==> config.mk <==
export PLATFORM = ihp-sg13g2
export DESIGN_NAME = vga_timing_generator_flat
export DESIGN_NICKNAME = d
export VERILOG_FILES = /design/src/rtl/vga_timing_pkg.sv /design/src/rtl/vga_timing_generator_if.sv /design/src/rtl/vga_axis_counter.sv /design/src/rtl/vga_timing_generator.sv /design/src/flat_wrapper.sv
export SDC_FILE = /design/constraint.sdc
export NUM_CORES = 1
export LEC_CHECK = 0
export BUFFER_PORTS_ARGS = -buffer_cell sg13g2_buf_4
export CORE_UTILIZATION = 31
export DETAILED_ROUTE_END_ITERATION = 12
export PLACE_DENSITY_LB_ADDON = 0.2
export SLEW_MARGIN = 40
export SYNTH_ARGS = -nofsm -noshare
export SYNTH_HDL_FRONTEND = slang
export SYNTH_SLANG_ARGS = --single-unit
==> constraint.sdc <==
create_clock -name clk -period 1.18 [get_ports clk]
set_input_delay 0.118 -clock clk [delete_from_list [all_inputs] [get_ports clk]]
set_output_delay 0.118 -clock clk [all_outputs]
set_load 0.02 [all_outputs]
==> src/rtl/vga_timing_pkg.sv <==
// Shared VGA raster geometry, sync windows and screen layout constants.
// Pure constants and types; no latency and no backpressure.
package vga_timing_pkg;

  localparam int H_VISIBLE = 640;
  localparam int H_FRONT   = 16;
  localparam int H_SYNC    = 96;
  localparam int H_BACK    = 48;
  localparam int H_TOTAL   = H_VISIBLE + H_FRONT + H_SYNC + H_BACK;

  localparam int V_VISIBLE = 480;
  localparam int V_FRONT   = 10;
  localparam int V_SYNC    = 2;
  localparam int V_BACK    = 33;
  localparam int V_TOTAL   = V_VISIBLE + V_FRONT + V_SYNC + V_BACK;

  localparam int H_SYNC_START = H_VISIBLE + H_FRONT;
  localparam int H_SYNC_END   = H_SYNC_START + H_SYNC;
  localparam int V_SYNC_START = V_VISIBLE + V_FRONT;
  localparam int V_SYNC_END   = V_SYNC_START + V_SYNC;

  // Screen layout used by the color generator, kept here so both blocks agree.
  localparam int FRAME_LEFT   = 150;
  localparam int FRAME_RIGHT  = 490;
  localparam int FRAME_TOP    = 70;
  localparam int FRAME_BOTTOM = 410;
  localparam int BOARD_LEFT   = 160;
  localparam int BOARD_RIGHT  = 480;
  localparam int BOARD_TOP    = 80;
  localparam int BOARD_BOTTOM = 400;

  typedef logic [9:0] cnt_t;
  typedef logic [8:0] row_t;
  typedef logic [9:0] col_t;

  function automatic logic in_span(cnt_t val, cnt_t lo, cnt_t hi);
    return (val >= lo) && (val < hi);
  endfunction

endpackage

==> src/rtl/vga_timing_generator_if.sv <==
// Pixel-timing bundle from the raster generator to the color generator.
// Plain wires; no latency and no backpressure.
interface vga_timing_generator_if;
  import vga_timing_pkg::*;

  logic hsync;
  logic vsync;
  logic blank_n;
  row_t row;
  col_t column;
  logic pixel_tick;
  logic frame_start;

  modport master (
    output hsync, vsync, blank_n, row, column, pixel_tick, frame_start
  );

  modport slave (
    input hsync, vsync, blank_n, row, column, pixel_tick, frame_start
  );

endinterface

==> src/rtl/vga_axis_counter.sv <==
// Modulo-TOTAL counter for one raster axis; wrap flags the last count.
// Advances one per enabled clock; no backpressure.
module vga_axis_counter #(
  parameter int TOTAL = 800
) (
  input  logic       clk,
  input  logic       rst,
  input  logic       en,
  output logic [9:0] cnt,
  output logic       wrap
);

  assign wrap = (cnt == 10'(TOTAL - 1));

  always_ff @(posedge clk or negedge rst) begin
    if (!rst) begin
      cnt <= '0;
    end else if (en) begin
      cnt <= wrap ? '0 : cnt + 10'd1;
    end
  end

endmodule

==> src/rtl/vga_timing_generator.sv <==
// VGA raster timing; outputs are registered one tick behind the counters, no backpressure.
// VGA_CLK_DIV2_EN: clk is 50 MHz and a /2 toggle makes the pixel tick; else clk is the pixel clock.
module vga_timing_generator #(
  parameter int H_VISIBLE = vga_timing_pkg::H_VISIBLE,
  parameter int H_FRONT   = vga_timing_pkg::H_FRONT,
  parameter int H_SYNC    = vga_timing_pkg::H_SYNC,
  parameter int H_BACK    = vga_timing_pkg::H_BACK,
  parameter int V_VISIBLE = vga_timing_pkg::V_VISIBLE,
  parameter int V_FRONT   = vga_timing_pkg::V_FRONT,
  parameter int V_SYNC    = vga_timing_pkg::V_SYNC,
  parameter int V_BACK    = vga_timing_pkg::V_BACK
) (
  input  logic                   clk,
  input  logic                   rst,
  vga_timing_generator_if.master vga
);
  import vga_timing_pkg::*;

  localparam int   H_TOT    = H_VISIBLE + H_FRONT + H_SYNC + H_BACK;
  localparam int   V_TOT    = V_VISIBLE + V_FRONT + V_SYNC + V_BACK;
  localparam cnt_t H_VIS    = cnt_t'(H_VISIBLE);
  localparam cnt_t V_VIS    = cnt_t'(V_VISIBLE);
  localparam cnt_t HS_START = cnt_t'(H_VISIBLE + H_FRONT);
  localparam cnt_t HS_END   = cnt_t'(H_VISIBLE + H_FRONT + H_SYNC);
  localparam cnt_t VS_START = cnt_t'(V_VISIBLE + V_FRONT);
  localparam cnt_t VS_END   = cnt_t'(V_VISIBLE + V_FRONT + V_SYNC);

  logic tick;
  cnt_t h_cnt;
  cnt_t v_cnt;
  logic h_wrap;
  logic v_wrap;
  logic at_origin;
  logic h_vis;
  logic v_vis;

`ifdef VGA_CLK_DIV2_EN
  logic div_q;

  always_ff @(posedge clk or negedge rst) begin
    if (!rst) begin
      div_q <= 1'b0;
    end else begin
      div_q <= ~div_q;
    end
  end

  assign tick = div_q;
`else
  assign tick = 1'b1;
`endif

  // Gated by reset so the strobe reads 0 while the block is held in reset.
  assign vga.pixel_tick = tick & rst;

  vga_axis_counter #(.TOTAL(H_TOT)) u_h_cnt (
    .clk  (clk),
    .rst  (rst),
    .en   (tick),
    .cnt  (h_cnt),
    .wrap (h_wrap)
  );

  vga_axis_counter #(.TOTAL(V_TOT)) u_v_cnt (
    .clk  (clk),
    .rst  (rst),
    .en   (h_wrap & tick),
    .cnt  (v_cnt),
    .wrap (v_wrap)
  );

  // Tracks (h,v)==(0,0) from the wrap flags instead of a full two-axis compare.
  always_ff @(posedge clk or negedge rst) begin
    if (!rst) begin
      at_origin <= 1'b1;
    end else if (tick) begin
      at_origin <= h_wrap & v_wrap;
    end
  end

  assign h_vis = (h_cnt < H_VIS);
  assign v_vis = (v_cnt < V_VIS);

  // row is a plain truncation of v_cnt; safe because it is zeroed outside the visible lines.
  always_ff @(posedge clk or negedge rst) begin
    if (!rst) begin
      vga.hsync       <= 1'b1;
      vga.vsync       <= 1'b1;
      vga.blank_n     <= 1'b0;
      vga.row         <= '0;
      vga.column      <= '0;
      vga.frame_start <= 1'b0;
    end else if (tick) begin
      vga.hsync       <= ~in_span(h_cnt, HS_START, HS_END);
      vga.vsync       <= ~in_span(v_cnt, VS_START, VS_END);
      vga.blank_n     <= h_vis & v_vis;
      vga.row         <= v_vis ? v_cnt[8:0] : '0;
      vga.column      <= h_vis ? h_cnt : '0;
      vga.frame_start <= at_origin;
    end
  end

endmodule

==> src/flat_wrapper.sv <==
// flat-port wrapper written by rule: the top's interface ports become plain ports
module vga_timing_generator_flat import vga_timing_pkg::*;
#(
  parameter int H_VISIBLE = vga_timing_pkg::H_VISIBLE,
  parameter int H_FRONT   = vga_timing_pkg::H_FRONT,
  parameter int H_SYNC    = vga_timing_pkg::H_SYNC,
  parameter int H_BACK    = vga_timing_pkg::H_BACK,
  parameter int V_VISIBLE = vga_timing_pkg::V_VISIBLE,
  parameter int V_FRONT   = vga_timing_pkg::V_FRONT,
  parameter int V_SYNC    = vga_timing_pkg::V_SYNC,
  parameter int V_BACK    = vga_timing_pkg::V_BACK
)
  (clk, rst, vga_hsync, vga_vsync, vga_blank_n, vga_row, vga_column, vga_pixel_tick, vga_frame_start);
  vga_timing_generator_if vga_i ();
  input  logic clk;
  input  logic rst;
  output wire logic [$bits(vga_i.hsync)-1:0] vga_hsync;
  output wire logic [$bits(vga_i.vsync)-1:0] vga_vsync;
  output wire logic [$bits(vga_i.blank_n)-1:0] vga_blank_n;
  output wire logic [$bits(vga_i.row)-1:0] vga_row;
  output wire logic [$bits(vga_i.column)-1:0] vga_column;
  output wire logic [$bits(vga_i.pixel_tick)-1:0] vga_pixel_tick;
  output wire logic [$bits(vga_i.frame_start)-1:0] vga_frame_start;
  assign vga_hsync = vga_i.hsync;
  assign vga_vsync = vga_i.vsync;
  assign vga_blank_n = vga_i.blank_n;
  assign vga_row = vga_i.row;
  assign vga_column = vga_i.column;
  assign vga_pixel_tick = vga_i.pixel_tick;
  assign vga_frame_start = vga_i.frame_start;
  vga_timing_generator #(.H_VISIBLE(H_VISIBLE), .H_FRONT(H_FRONT), .H_SYNC(H_SYNC), .H_BACK(H_BACK), .V_VISIBLE(V_VISIBLE), .V_FRONT(V_FRONT), .V_SYNC(V_SYNC), .V_BACK(V_BACK)) u_core (.clk(clk), .rst(rst), .vga(vga_i));
endmodule
# Yosys cells after proc, flatten, opt, wreduce, memory -nomap -nowiden
# Index checks and enable logic that the tools add are counted.
# classes
n_addsub	2
n_reduce_logical	2
shifts	0
mul	0
bitwise_logic	4
n_div	0
mux	4
eq_ne	2
magnitude_cmp	6
# op_table
op	n
2-to-1 mux 10 bit	3
adder 10 x 1 -> 10 bit, second input constant	2
equality test 10 bit, second input constant	2
less-than comparator 10 bit, second input constant	2
less-than comparator 10 x 9 -> 1 bit, second input constant	2
>= comparator 10 bit, second input constant	1
>= comparator 10 x 9 -> 1 bit, second input constant	1
2-to-1 mux 9 bit	1
bitwise AND 1 bit	2
logical AND 1 bit	2
inverter 1 bit	2
# totals
latch_bits	0
in_bits	2
word_cells	29
register_bits	44
rom_bits	0
out_inout_bits	24
mem_count	0
mem_bits_rw	0

# Logic depth before layout (Yosys ltp)
# Gate-level depths: netlist (run 1).
# depth
word_depth	3
depth_mapped	6
depth_no_buf	4

# Modules after synthesis
# From an unflattened synthesis (run 1), not the netlist that was laid out.
# unflattened
cells_unflattened	155
area_unflattened_um2	3280.4
# modules_own_cells
mod	instances	cells_per_inst	seq_area_each_um2	area_each_um2
vga_timing_generator	1	64	1175.7	1556.8
vga_axis_counter (u_core.u_v_cnt)	1	46	489.9	865.5
vga_axis_counter (u_core.u_h_cnt)	1	45	489.9	858.2

# Worst setup path after synthesis (run 1)
# No wires, ideal clock.
# synth_timing
kind	register to register
start	register u_core.u_h_cnt.cnt[0]
end	register u_core.u_v_cnt.cnt[6]
setup_slack_ns	0.152
path_stages_with_launch	6
arrival_ns	0.905
synth_period_minus_slack_ns	1.028
setup_time_ns	0.123
cell_sequence	dfrbpq_1 and4_2 and4_1 buf_8 nand4_1 xnor2_1
# synth_via
elab_chain_cells	1
# synth_rtl
item	line_no	source
start, declared	vga_axis_counter.sv:9	output logic [9:0] cnt,
start signal, assigned	vga_axis_counter.sv:19	cnt <= wrap ? '0 : cnt + 10'd1;
equality test 10 bit	vga_axis_counter.sv:13	assign wrap = (cnt == 10'(TOTAL - 1));
end signal, assigned	vga_axis_counter.sv:19	
end, declared	vga_axis_counter.sv:9	
# Every way passes these cells.
# A chain may end at the register's enable or synchronous reset.

# Final worst setup path (run 1)
# layout_timing
start	register u_core.u_h_cnt.cnt[2]
end	register u_core.u_v_cnt.cnt[9]
# The elaborated chain is that of the path after synthesis.

==> reports/results.md, run 1 <==
## Run status
- **status** finished clean

## Synthesis
- **Mapped Nets** 153
- **syn avg cell area** 21.7 sq um
- **share of synthesized area occupied by flip-flops and latches** 0.659
- **YS warnings** 1
- **cell taking the most area after synthesis** sg13g2_dfrbpq_1
- **register bit total from synthesis** 44
- **dominant cells by area after synthesis** sg13g2_dfrbpq_1 (66%), sg13g2_and2_1 (6.7%), sg13g2_xnor2_1 (5.3%)
- **cell area after synthesis** 0.00327 sq mm
- **Yosys cell types** 23
- **area share of the largest cell type after synthesis** 0.659
- **Post-Syn Instances** 151

## STA
- **headroom to the max-slew limit** 0.900
- **number of failing setup endpoints in the final timing report** 0
- **final hold viol count** 0
- **Sum Neg Setup Slack** 0 ns
- **maximum achievable frequency** 0.900 GHz
- **Fin Hold WS** 0.111 ns
- **actual transition at the worst max-transition pin** 0.251 ns
- **Max Clock Skew** 0.00383 ns
- **worst setup slack after layout** 0.0684 ns
- **period utilization** 0.942
- **number of max-fanout violations in the final report** 0
- **Tmin final** 1.11 ns
- **RSZ-0062 raised after global routing** false
- **number of max-slew violations in the final report** 0

## Pwr
- **power density relative to cell area** 681 mW/mm^2
- **proportion of power drawn by the clock network** 0.230
- **Switching Fraction** 0.127
- **switching power** 332 uW
- **share of total power in sequential cells** 0.759
- **reported leakage power** 0.409 uW
- **combinational share of power** 0.011
- **internal power component** 2280 uW
- **worst IR drop on VDD** 8.84 mV

## Drt
- **# DRC** 0
- **average via count per standard cell** 5.71
- **Routed WL per cell** 23.9 um
- **1st-iter DRT viols** 50
- **First-pass DRT Iterations** 4
- **Detailed Route WL** 4820 um
- **via count of the routed design** 1153
- **count of antenna-violating nets left after detailed routing** 0

## Cells and area
- **Multi-input gate area** 954 sq um
- **fill cell instance count of the final layout** 626
- **antenna diode count** 0
- **Nets** 202
- **Area Overhead vs Synth** 17.1%
- **register cell area after layout** 0.00216 sq mm
- **fraction of layout cells with a size suffix above 1** 0.198
- **final standard cell count with taps included and fillers excluded** 202
- **Layout Utilization** 0.381

## Setup path
- **cell-by-cell trace of the critical path** and4_2 > and4_2 > buf_1 > a21o_1 > a21oi_1
- **cell with the biggest individual delay on the critical path** sg13g2_and4_2
- **maximum cell stage delay along the critical path** 0.23 ns
- **capture instance of the worst register-to-register path** u_core.u_v_cnt.cnt[9]$_DFFE_PN0P_
- **CP Capture Type** flip-flop
- **launching element type of the critical path** flip-flop
- **classification of the worst setup path** reg2reg
- **Crit path top cell by count** sg13g2_and4_2
- **setup slack on the worst flop-to-flop path** 0.07 ns
- **required time at the endpoint of the critical path** 1.28 ns
- **critical path fanouts, max** 7
- **WP data arrival** 1.21 ns
- **Reg2Reg Depth** 5
- **worst reg2reg path startpoint** u_core.u_h_cnt.cnt[2]$_DFF_PN0_

## Floorplanning
- **die height** 138 um
- **Boundary Pins** 26
- **starting density of the core** 0.326
- **number of cell rows** 26
- **Die W** 138 um
- **Die ar.** 0.0190 sq mm
- **Tapcells** 0
- **area of the core** 0.0100 sq mm

## Clock network
- **maximum clock insertion buffer count** 2
- **Clk Tree Root Cell** sg13g2_buf_4
- **clock slew at reported path FFs** 0.04 ns
- **cts bufs inserted** 9
- **CTS tree** built
- **clk sink count** 44
- **worst skew pair latency** 0.22 ns
- **hold_buf cts** 0
- **H-tree levels** 3

## GRT
- **pin count of the biggest net entering global routing** 9
- **global-route wire length before repair** 7910 um
- **antenna violations before repair** 0
- **vias in the first global route** 1236
- **total congestion overflow after global routing** 0
- **total global-route track usage** 0.0382

## Hold path
- **worst hold path class** in2async

## Placed design
- **cell count after placement** 189
- **placement-stage worst setup slack** 0.0609 ns
- **DPL Wire Length** 3680 um
- **Final Wtd Congestion** 0.471
- **count of port buffers added during placement** 25

## Flow run
- **number of maximum-capacitance violations** 0

-- cells in the mapped netlist (all sizes together) --
| cell type | n |
|---|---|
| nor3 | 6 |
| dfrbpq | 44 |
| a21o | 4 |
| nor2 | 4 |
| buf | 8 |
| and4 | 3 |
| xnor2 | 12 |
| and3 | 5 |
| xor2 | 2 |
| o21ai | 3 |
| nand4 | 6 |
| nor4 | 3 |
| nor2b | 3 |
| and2 | 24 |
| nand3 | 6 |
| nand2 | 5 |
| inv | 9 |
| a21oi | 3 |
| a22oi | 1 |
-- per-stage QoR --
| stage | instance area, sq um | total power [uW] |
|---|---|---|
| detailed placement | 3680 | 2030 |
| finish | 3830 | 2610 |
| global placement | 3680 | 2030 |
| global route | 3830 | 2690 |
| CTS | 3830 | 2630 |
| floorplan | 3270 | 2010 |
-- kinds of logic (layout without fill, tap and decap cells) --
family,after synthesis,count (layout),synth area share
AO/OA/AOI/OAI,11,11,0.0355
XOR/XNOR,14,14,0.0621
buffers and inverters,17,68,0.0499
flip-flops,44,44,0.659
AND/OR/NAND/NOR,65,65,0.194
-- sequential cells by signal, summed over array words and instances, names as in the netlist --
register / count
u_core.u_h_cnt.cnt: 10
u_core.u_v_cnt.cnt: 10
u_core.vga.column: 10
u_core.vga.row: 9
u_core.at_origin: 1
u_core.vga.blank_n: 1
u_core.vga.frame_start: 1
u_core.vga.hsync: 1
u_core.vga.vsync: 1
-- worst max-delay path: cells and delay by family (launching register included) --
kind,cells,cell delay [ns]
AOI/OAI and AO/OA,2,0.18
buffers and inverters,1,0.13
DFF,1,0.22
and+or+nand+nor,2,0.46
-- layer usage --
metal,routed length (um),track usage,share of wire
Metal5,0,0,0
Metal4,28,0,0.0058
Metal3,2160,0.0610,0.45
Metal2,2640,0.0961,0.55
-- cells in the final DEF, fill, tap and decap left out, types with 2 or more instances in the layout --
| cell type | count |
|---|---|
| sg13g2_inv_1 | 13 |
| sg13g2_nor3_1 | 5 |
| sg13g2_and4_2 | 2 |
| sg13g2_xnor2_1 | 12 |
| sg13g2_nand3_1 | 6 |
| sg13g2_o21ai_1 | 3 |
| sg13g2_nor4_1 | 3 |
| sg13g2_nand2_1 | 5 |
| sg13g2_a21oi_1 | 3 |
| sg13g2_buf_4 | 34 |
| sg13g2_nor2_1 | 4 |
| sg13g2_buf_2 | 3 |
| sg13g2_xor2_1 | 2 |
| sg13g2_nor2b_1 | 3 |
| sg13g2_nand4_1 | 6 |
| sg13g2_a21o_1 | 4 |
| sg13g2_and2_1 | 24 |
| sg13g2_and3_1 | 5 |
| sg13g2_dfrbpq_1 | 44 |
| sg13g2_buf_1 | 18 |
-- worst max path at each step --
stage | startpoint | end | slack (ns) | depth (start not counted)
after global placement | u_core.u_h_cnt.cnt[2]$_DFF_PN0_ | u_core.u_v_cnt.cnt[3]$_DFFE_PN0P_ | 0.1 | 5
after detailed placement | u_core.u_h_cnt.cnt[2]$_DFF_PN0_ | u_core.u_v_cnt.cnt[9]$_DFFE_PN0P_ | 0.06 | 5
after global routing | u_core.u_h_cnt.cnt[2]$_DFF_PN0_ | u_core.u_v_cnt.cnt[3]$_DFFE_PN0P_ | 0.005 | 5
final | u_core.u_h_cnt.cnt[2]$_DFF_PN0_ | u_core.u_v_cnt.cnt[9]$_DFFE_PN0P_ | 0.07 | 5
after CTS | u_core.u_h_cnt.cnt[2]$_DFF_PN0_ | u_core.u_v_cnt.cnt[9]$_DFFE_PN0P_ | 0.05 | 5
after floorplan | u_core.u_h_cnt.cnt[0]$_DFF_PN0_ | u_core.u_v_cnt.cnt[6]$_DFFE_PN0P_ | 0.15 | 5
-- power groups by stage --
stage | Clock [uW] | Combinational (uW) | Sequential (uW)
4_1_cts | 624 | 31.1 | 1980
2_1_floorplan | 0 | 1.75 | 2000
5_1_grt | 685 | 33.9 | 1970
3_5_place_dp | 0 | 30.9 | 2000
3_3_place_gp | 0 | 30.0 | 2000
6_report | 600 | 29.6 | 1980
-- final cells by class --
class / count / area share
flip-flops and latches: 44 / 0.563
multi-input cells: 90 / 0.249
repair buffers: 46 / 0.136
clock buffers: 9 / 0.0341
inverters: 9 / 0.0128
clock inverters: 4 / 0.00568
-- repair_timing --
item | 4_1_cts | 5_1_grt
setup buffers | 0 | 0
endpoints found under the setup margin | 0 | 2
gates resized for setup | 0 | 1
(Power assumes the default switching activity.)
==> run 2: changes to the inputs <==
--- a/config.mk
+++ b/config.mk
@@ -6,7 +6,8 @@
 export NUM_CORES = 1
 export LEC_CHECK = 0
 export BUFFER_PORTS_ARGS = -buffer_cell sg13g2_buf_4
-export CORE_UTILIZATION = 31
+export CORE_MARGIN = 24
+export CORE_UTILIZATION = 32
 export DETAILED_ROUTE_END_ITERATION = 12
 export PLACE_DENSITY_LB_ADDON = 0.2
 export SLEW_MARGIN = 40
==> reports/results.md, run 2 (same netlist as run 1, synthesis figures left out) <==
## Setup path
- **cell with the biggest individual delay on the critical path** sg13g2_and4_2
- **classification of the worst setup path** reg2reg
- **maximum cell stage delay along the critical path** 0.23 ns, about the same
- **cell-by-cell trace of the critical path** and4_2 > and4_1 > buf_2 > nand4_1 > a21oi_1
- **Reg2Reg Depth** 5, unchanged
- **required time at the endpoint of the critical path** 1.29 ns, about the same
- **CP Capture Type** flip-flop
- **WP data arrival** 1.20 ns, about the same
- **critical path fanouts, max** 6, -1
- **launching element type of the critical path** flip-flop

## GRT
- **pin count of the biggest net entering global routing** 9, unchanged
- **total global-route track usage** 0.0339, -0.00424
- **total congestion overflow after global routing** 0, unchanged
- **global-route wire length before repair** 7970 um, +0.73%
- **antenna violations before repair** 0, unchanged
- **vias in the first global route** 1241, +0.40%

## Pwr
- **switching power** 336 uW, +1.2%
- **combinational share of power** 0.011, about the same
- **reported leakage power** 0.400 uW, -2.0%
- **proportion of power drawn by the clock network** 0.231, about the same
- **Switching Fraction** 0.128, +0.00133
- **share of total power in sequential cells** 0.757, -0.002
- **worst IR drop on VDD** 3.15 mV, -64%
- **power density relative to cell area** 681 mW/mm^2, about the same
- **internal power component** 2280 uW, about the same

## Floorplanning
- **starting density of the core** 0.330, +0.00465
- **die height** 149 um, +8.3%
- **area of the core** 0.00991 sq mm, -1.4%
- **Tapcells** 0, unchanged
- **Boundary Pins** 26, unchanged
- **number of cell rows** 26, unchanged
- **Die ar.** 0.0222 sq mm, +17%
- **Die W** 149 um, +8.3%

## STA
- **Fin Hold WS** 0.0901 ns, -0.0213 ns
- **number of max-slew violations in the final report** 0, unchanged
- **headroom to the max-slew limit** 0.904, +0.00399
- **Tmin final** 1.09 ns, -0.0228 ns
- **number of failing setup endpoints in the final timing report** 0, unchanged
- **number of max-fanout violations in the final report** 0, unchanged
- **final hold viol count** 0, unchanged
- **RSZ-0062 raised after global routing** false
- **Sum Neg Setup Slack** 0 ns, unchanged
- **maximum achievable frequency** 0.918 GHz, +2.1%
- **period utilization** 0.923, -0.0193
- **Max Clock Skew** 0.00567 ns, +0.00184 ns
- **actual transition at the worst max-transition pin** 0.241 ns, -0.00999 ns

## Drt
- **First-pass DRT Iterations** 4, unchanged
- **# DRC** 0, unchanged
- **via count of the routed design** 1130, -2.0%
- **count of antenna-violating nets left after detailed routing** 0, unchanged
- **1st-iter DRT viols** 48, -4.0%
- **Routed WL per cell** 23.9 um, +0.17%
- **average via count per standard cell** 5.59, -2.0%
- **Detailed Route WL** 4830 um, +0.17%

## Placed design
- **DPL Wire Length** 3820 um, +3.8%
- **count of port buffers added during placement** 25, unchanged
- **Final Wtd Congestion** 0.525, +11%

## Clock network
- **maximum clock insertion buffer count** 2, unchanged
- **worst skew pair latency** 0.23 ns, about the same
- **cts bufs inserted** 9, unchanged
- **hold_buf cts** 0, unchanged
- **post-CTS setup buffer count** 0, unchanged
- **H-tree levels** 3, unchanged
- **clock slew at reported path FFs** 0.05 ns, about the same
- **CTS tree** built
- **Clk Tree Root Cell** sg13g2_buf_4
- **clk sink count** 44, unchanged
- **post-cts repair resize count** 0, unchanged

## Run status
- **status** finished clean

## Hold path
- **worst hold path class** in2async

## Cells and area
- **antenna diode count** 0, unchanged
- **largest registers ranked by flip-flop count** u_core.u_h_cnt.cnt: 10 flops, u_core.u_v_cnt.cnt: 10 flops, u_core.vga.column: 10 flops
- **highest-count cells in the layout ignoring fill and taps** sg13g2_dfrbpq_1 (44), sg13g2_buf_4 (35), sg13g2_and2_1 (24)
- **Nets** 202, unchanged
- **most common cell after layout, fill and taps aside** sg13g2_dfrbpq_1
- **register cell area after layout** 0.00216 sq mm, unchanged
- **Multi-input gate area** 953 sq um, -0.19%
- **fraction of layout cells with a size suffix above 1** 0.198, unchanged
- **fill cell instance count of the final layout** 612, -2.2%
- **Area Overhead vs Synth** 17.3%

## Flow run
- **number of maximum-capacitance violations** 0, unchanged

==> run 2: final cells by class <==
type | count | share of cell area
flip-flops and latches | 44 | 0.562
repair buffers | 46 | 0.138
inverters | 9 | 0.0128
clock buffers | 9 | 0.0340
multi-input cells | 90 | 0.248
clock inverters | 4 | 0.00567
==> run 2: critical path: cells and delay by family, from the launching register on <==
| kind | cells | cell delay (ns) |
|---|---|---|
| compound gates | 1 | 0.09 |
| buf+inv | 1 | 0.14 |
| flops | 1 | 0.19 |
| simple gates | 3 | 0.56 |
==> run 2: metrics by stage <==
stage / setup slack [ns] / cell area, sq um / util / total power (uW) / cells
after floorplan: 0.152 / 3270 / - / 2010 / 151
after global placement: 0.0926 / 3680 / 0.372 / 2030 / 189
after detailed placement: 0.0622 / 3680 / 0.372 / 2030 / 189
after CTS: 0.0507 / 3840 / 0.387 / 2640 / 202
after global routing: 0.00291 / 3840 / 0.387 / 2700 / 202
final: 0.0912 / 3840 / 0.387 / 2610 / 202
==> run 2: power groups by stage <==
| stage | registers [uW] | logic [uW] | clock network, uW |
|---|---|---|---|
| after CTS | 1980 | 30.6 | 629 |
| after global placement | 2000 | 28.7 | 0 |
| final | 1980 | 29.4 | 604 |
| after detailed placement | 2000 | 30.6 | 0 |
| after global routing | 1970 | 33.1 | 691 |
| after floorplan | 2000 | 1.75 | 0 |
==> run 2: path summary, 6_finish.rpt <==
| check | startpoint | end | slack [ns] |
|---|---|---|---|
| max reg2reg | u_core.u_h_cnt.cnt[0]$_DFF_PN0_ | u_core.u_v_cnt.cnt[9]$_DFFE_PN0P_ | 0.09 |
| min in group clk | u_core.at_origin$_DFF_PN1_ | u_core.vga.frame_start$_DFF_PN0_ | 0.23 |
| min reg2reg | u_core.at_origin$_DFF_PN1_ | u_core.vga.frame_start$_DFF_PN0_ | 0.23 |
| max in group asynchronous | rst | u_core.vga.vsync$_DFF_PN1_ | 0.76 |
| max | u_core.u_h_cnt.cnt[0]$_DFF_PN0_ | u_core.u_v_cnt.cnt[9]$_DFFE_PN0P_ | 0.09 |
| min | rst | u_core.vga.frame_start$_DFF_PN0_ | 0.09 |
==> run 2: layer usage <==
layer | wire, um | global-route usage
Metal2 | 2690 | 0.0882
Metal3 | 2110 | 0.0517
Metal4 | 26 | 0
Metal5 | 0 | 0
==> run 3: changes to the inputs <==
--- a/config.mk
+++ b/config.mk
@@ -5,10 +5,11 @@
 export SDC_FILE = /design/constraint.sdc
 export NUM_CORES = 1
 export LEC_CHECK = 0
-export BUFFER_PORTS_ARGS = -buffer_cell sg13g2_buf_4
 export CORE_MARGIN = 24
 export CORE_UTILIZATION = 32
+export CTS_BUF_LIST = sg13g2_buf_16
 export DETAILED_ROUTE_END_ITERATION = 12
+export DONT_BUFFER_PORTS = 1
 export PLACE_DENSITY_LB_ADDON = 0.2
 export SLEW_MARGIN = 40
 export SYNTH_ARGS = -nofsm -noshare
==> reports/results.md, run 3 (same netlist as run 1, synthesis figures left out) <==
## Run status
- **status** finished clean

## Setup path
- **Largest delay share family, worst path** simple AND/OR/NAND/NOR gates
- **CP bufs+invs** 1, unchanged
- **WP data arrival** 1.12 ns, -0.08 ns
- **critical path fanouts, max** 7, +1
- **maximum cell stage delay along the critical path** 0.23 ns, about the same
- **classification of the worst setup path** reg2reg
- **CP Capture Type** flip-flop
- **cell with the biggest individual delay on the critical path** sg13g2_and4_1
- **required time at the endpoint of the critical path** 1.21 ns, -0.08 ns
- **cell-by-cell trace of the critical path** and4_2 > and4_1 > buf_1 > nand3_1 > a21oi_1
- **launching element type of the critical path** flip-flop

## Floorplanning
- **Boundary Pins** 26, unchanged
- **Die W** 149 um, unchanged
- **area of the core** 0.00991 sq mm, unchanged
- **Tapcells** 0, unchanged
- **die height** 149 um, unchanged
- **Die ar.** 0.0222 sq mm, unchanged
- **number of cell rows** 26, unchanged
- **starting density of the core** 0.330, unchanged

## Clock network
- **Clk Tree Root Cell** sg13g2_buf_16
- **cts bufs inserted** 9, unchanged
- **hold_buf cts** 0, unchanged
- **H-tree levels** 3, unchanged
- **clock slew at reported path FFs** 0.02 ns, -0.03 ns
- **maximum clock insertion buffer count** 2, unchanged
- **worst skew pair latency** 0.16 ns, -0.07 ns
- **post-CTS setup buffer count** 0, unchanged
- **CTS tree** built
- **clk sink count** 44, unchanged
- **post-cts repair resize count** 0, unchanged

## STA
- **maximum achievable frequency** 0.924 GHz, +0.59%
- **number of failing setup endpoints in the final timing report** 0, unchanged
- **actual transition at the worst max-transition pin** 0.244 ns, +0.00275 ns
- **RSZ-0062 raised after global routing** false
- **worst setup slack after layout** 0.0976 ns, +0.00638 ns
- **period utilization** 0.917, -0.00541
- **Max Clock Skew** 0.00435 ns, -0.00132 ns
- **number of max-slew violations in the final report** 0, unchanged
- **final hold viol count** 0, unchanged
- **Tmin final** 1.08 ns, -0.00638 ns
- **Sum Neg Setup Slack** 0 ns, unchanged
- **headroom to the max-slew limit** 0.903, -0.00109
- **number of max-fanout violations in the final report** 0, unchanged

## Placed design
- **total placed instance area** 0.00329 sq mm, -11%
- **Final Wtd Congestion** 0.514, -2.1%
- **placement-stage worst setup slack** 0.0904 ns, +0.0282 ns
- **DPL Wire Length** 3260 um, -15%
- **count of port buffers added during placement** 0, -100%

## Cells and area
- **highest-count cells in the layout ignoring fill and taps** sg13g2_dfrbpq_1 (44), sg13g2_and2_1 (24), sg13g2_buf_1 (18)
- **fraction of layout cells with a size suffix above 1** 0.0632, -0.135
- **Nets** 174, -14%
- **largest registers ranked by flip-flop count** u_core.u_h_cnt.cnt: 10 flops, u_core.u_v_cnt.cnt: 10 flops, u_core.vga.column: 10 flops
- **summed area of non-filler cells in the final layout** 0.00372 sq mm, -3.1%
- **Area Overhead vs Synth** 13.6%
- **Layout Utilization** 0.375, -0.0121
- **antenna diode count** 0, unchanged
- **most common cell after layout, fill and taps aside** sg13g2_dfrbpq_1

## Pwr
- **reported leakage power** 0.410 uW, +2.4%
- **power density relative to cell area** 956 mW/mm^2, +40%
- **power consumption** 3550 uW, +36%
- **worst IR drop on VDD** 5.54 mV, +76%

## GRT
- **total congestion overflow after global routing** 0, unchanged
- **pin count of the biggest net entering global routing** 46, +37
- **total global-route track usage** 0.0307, -0.00324
- **global-route wire length before repair** 7390 um, -7.2%
- **vias in the first global route** 1102, -11%
- **antenna violations before repair** 0, unchanged

## Drt
- **Detailed Route WL** 4430 um, -8.2%
- **count of antenna-violating nets left after detailed routing** 0, unchanged
- **via count of the routed design** 1022, -9.6%
- **1st-iter DRT viols** 49, +2.1%
- **First-pass DRT Iterations** 4, unchanged
- **average via count per standard cell** 5.87, +5.0%
- **Routed WL per cell** 25.5 um, +6.6%
- **# DRC** 0, unchanged

## Flow run
- **number of maximum-capacitance violations** 0, unchanged

## Hold path
- **worst hold path class** in2async

-- run 3: cell types whose count changed in the layout (fill, tap and decap cells not counted), sizes merged --
cell,previous run,this run
buf,55,27
-- run 3: worst register-to-register path, stage by stage, from the launching register on --
cell,delay (ns)
sg13g2_dfrbpq_1,0.20
sg13g2_and4_2,0.19
sg13g2_and4_1,0.23
sg13g2_buf_1,0.15
sg13g2_nand3_1,0.10
sg13g2_a21oi_1,0.09
-- run 3: layer usage --
metal / global-route usage / wire length [um] / up-vias
Metal1: - / - / 583
Metal2: 0.0819 / 2580 / 435
Metal3: 0.0451 / 1840 / 4
Metal4: 0 / 11 / 0
Metal5: 0 / 0 / -
-- run 3: path summary, 6_finish.rpt --
kind | startpoint | endpoint | slack [ns] | depth (start not counted)
max | u_core.u_h_cnt.cnt[3]$_DFF_PN0_ | u_core.u_v_cnt.cnt[3]$_DFFE_PN0P_ | 0.1 | 5
min reg2reg | u_core.at_origin$_DFF_PN1_ | u_core.vga.frame_start$_DFF_PN0_ | 0.22 | 1
max reg2reg | u_core.u_h_cnt.cnt[3]$_DFF_PN0_ | u_core.u_v_cnt.cnt[3]$_DFFE_PN0P_ | 0.1 | 5
min in group clk | u_core.at_origin$_DFF_PN1_ | u_core.vga.frame_start$_DFF_PN0_ | 0.22 | 1
max in group asynchronous | rst | u_core.u_h_cnt.cnt[8]$_DFF_PN0_ | 1.09 | 0
min | rst | u_core.vga.row[3]$_DFF_PN0_ | 0.06 | 0
-- run 3: cell type report --
class                           count  area, sq um
Fill cell                         610         6190
Sequential cell                    44         2160
Multi-Input combinational cell     90          953
Clock buffer                        9          408
Timing Repair Buffer               18          131
Inverter                            9         49.0
Clock inverter                      4         21.8
-- run 3: stage by stage --
step	hold WS, ns	cells
global route	0.0567	174
finish	0.0586	174
floorplan	0.212	151
CTS	0.0674	174
global placement	0.219	161
detailed placement	0.219	161
-- run 3: report_power, final --
| group | switching [uW] | internal (uW) |
|---|---|---|
| Combinational | 0 | 0 |
| Clock | 446 | 1120 |
| Sequential | 0 | 1990 |
| Total | 446 | 3110 |
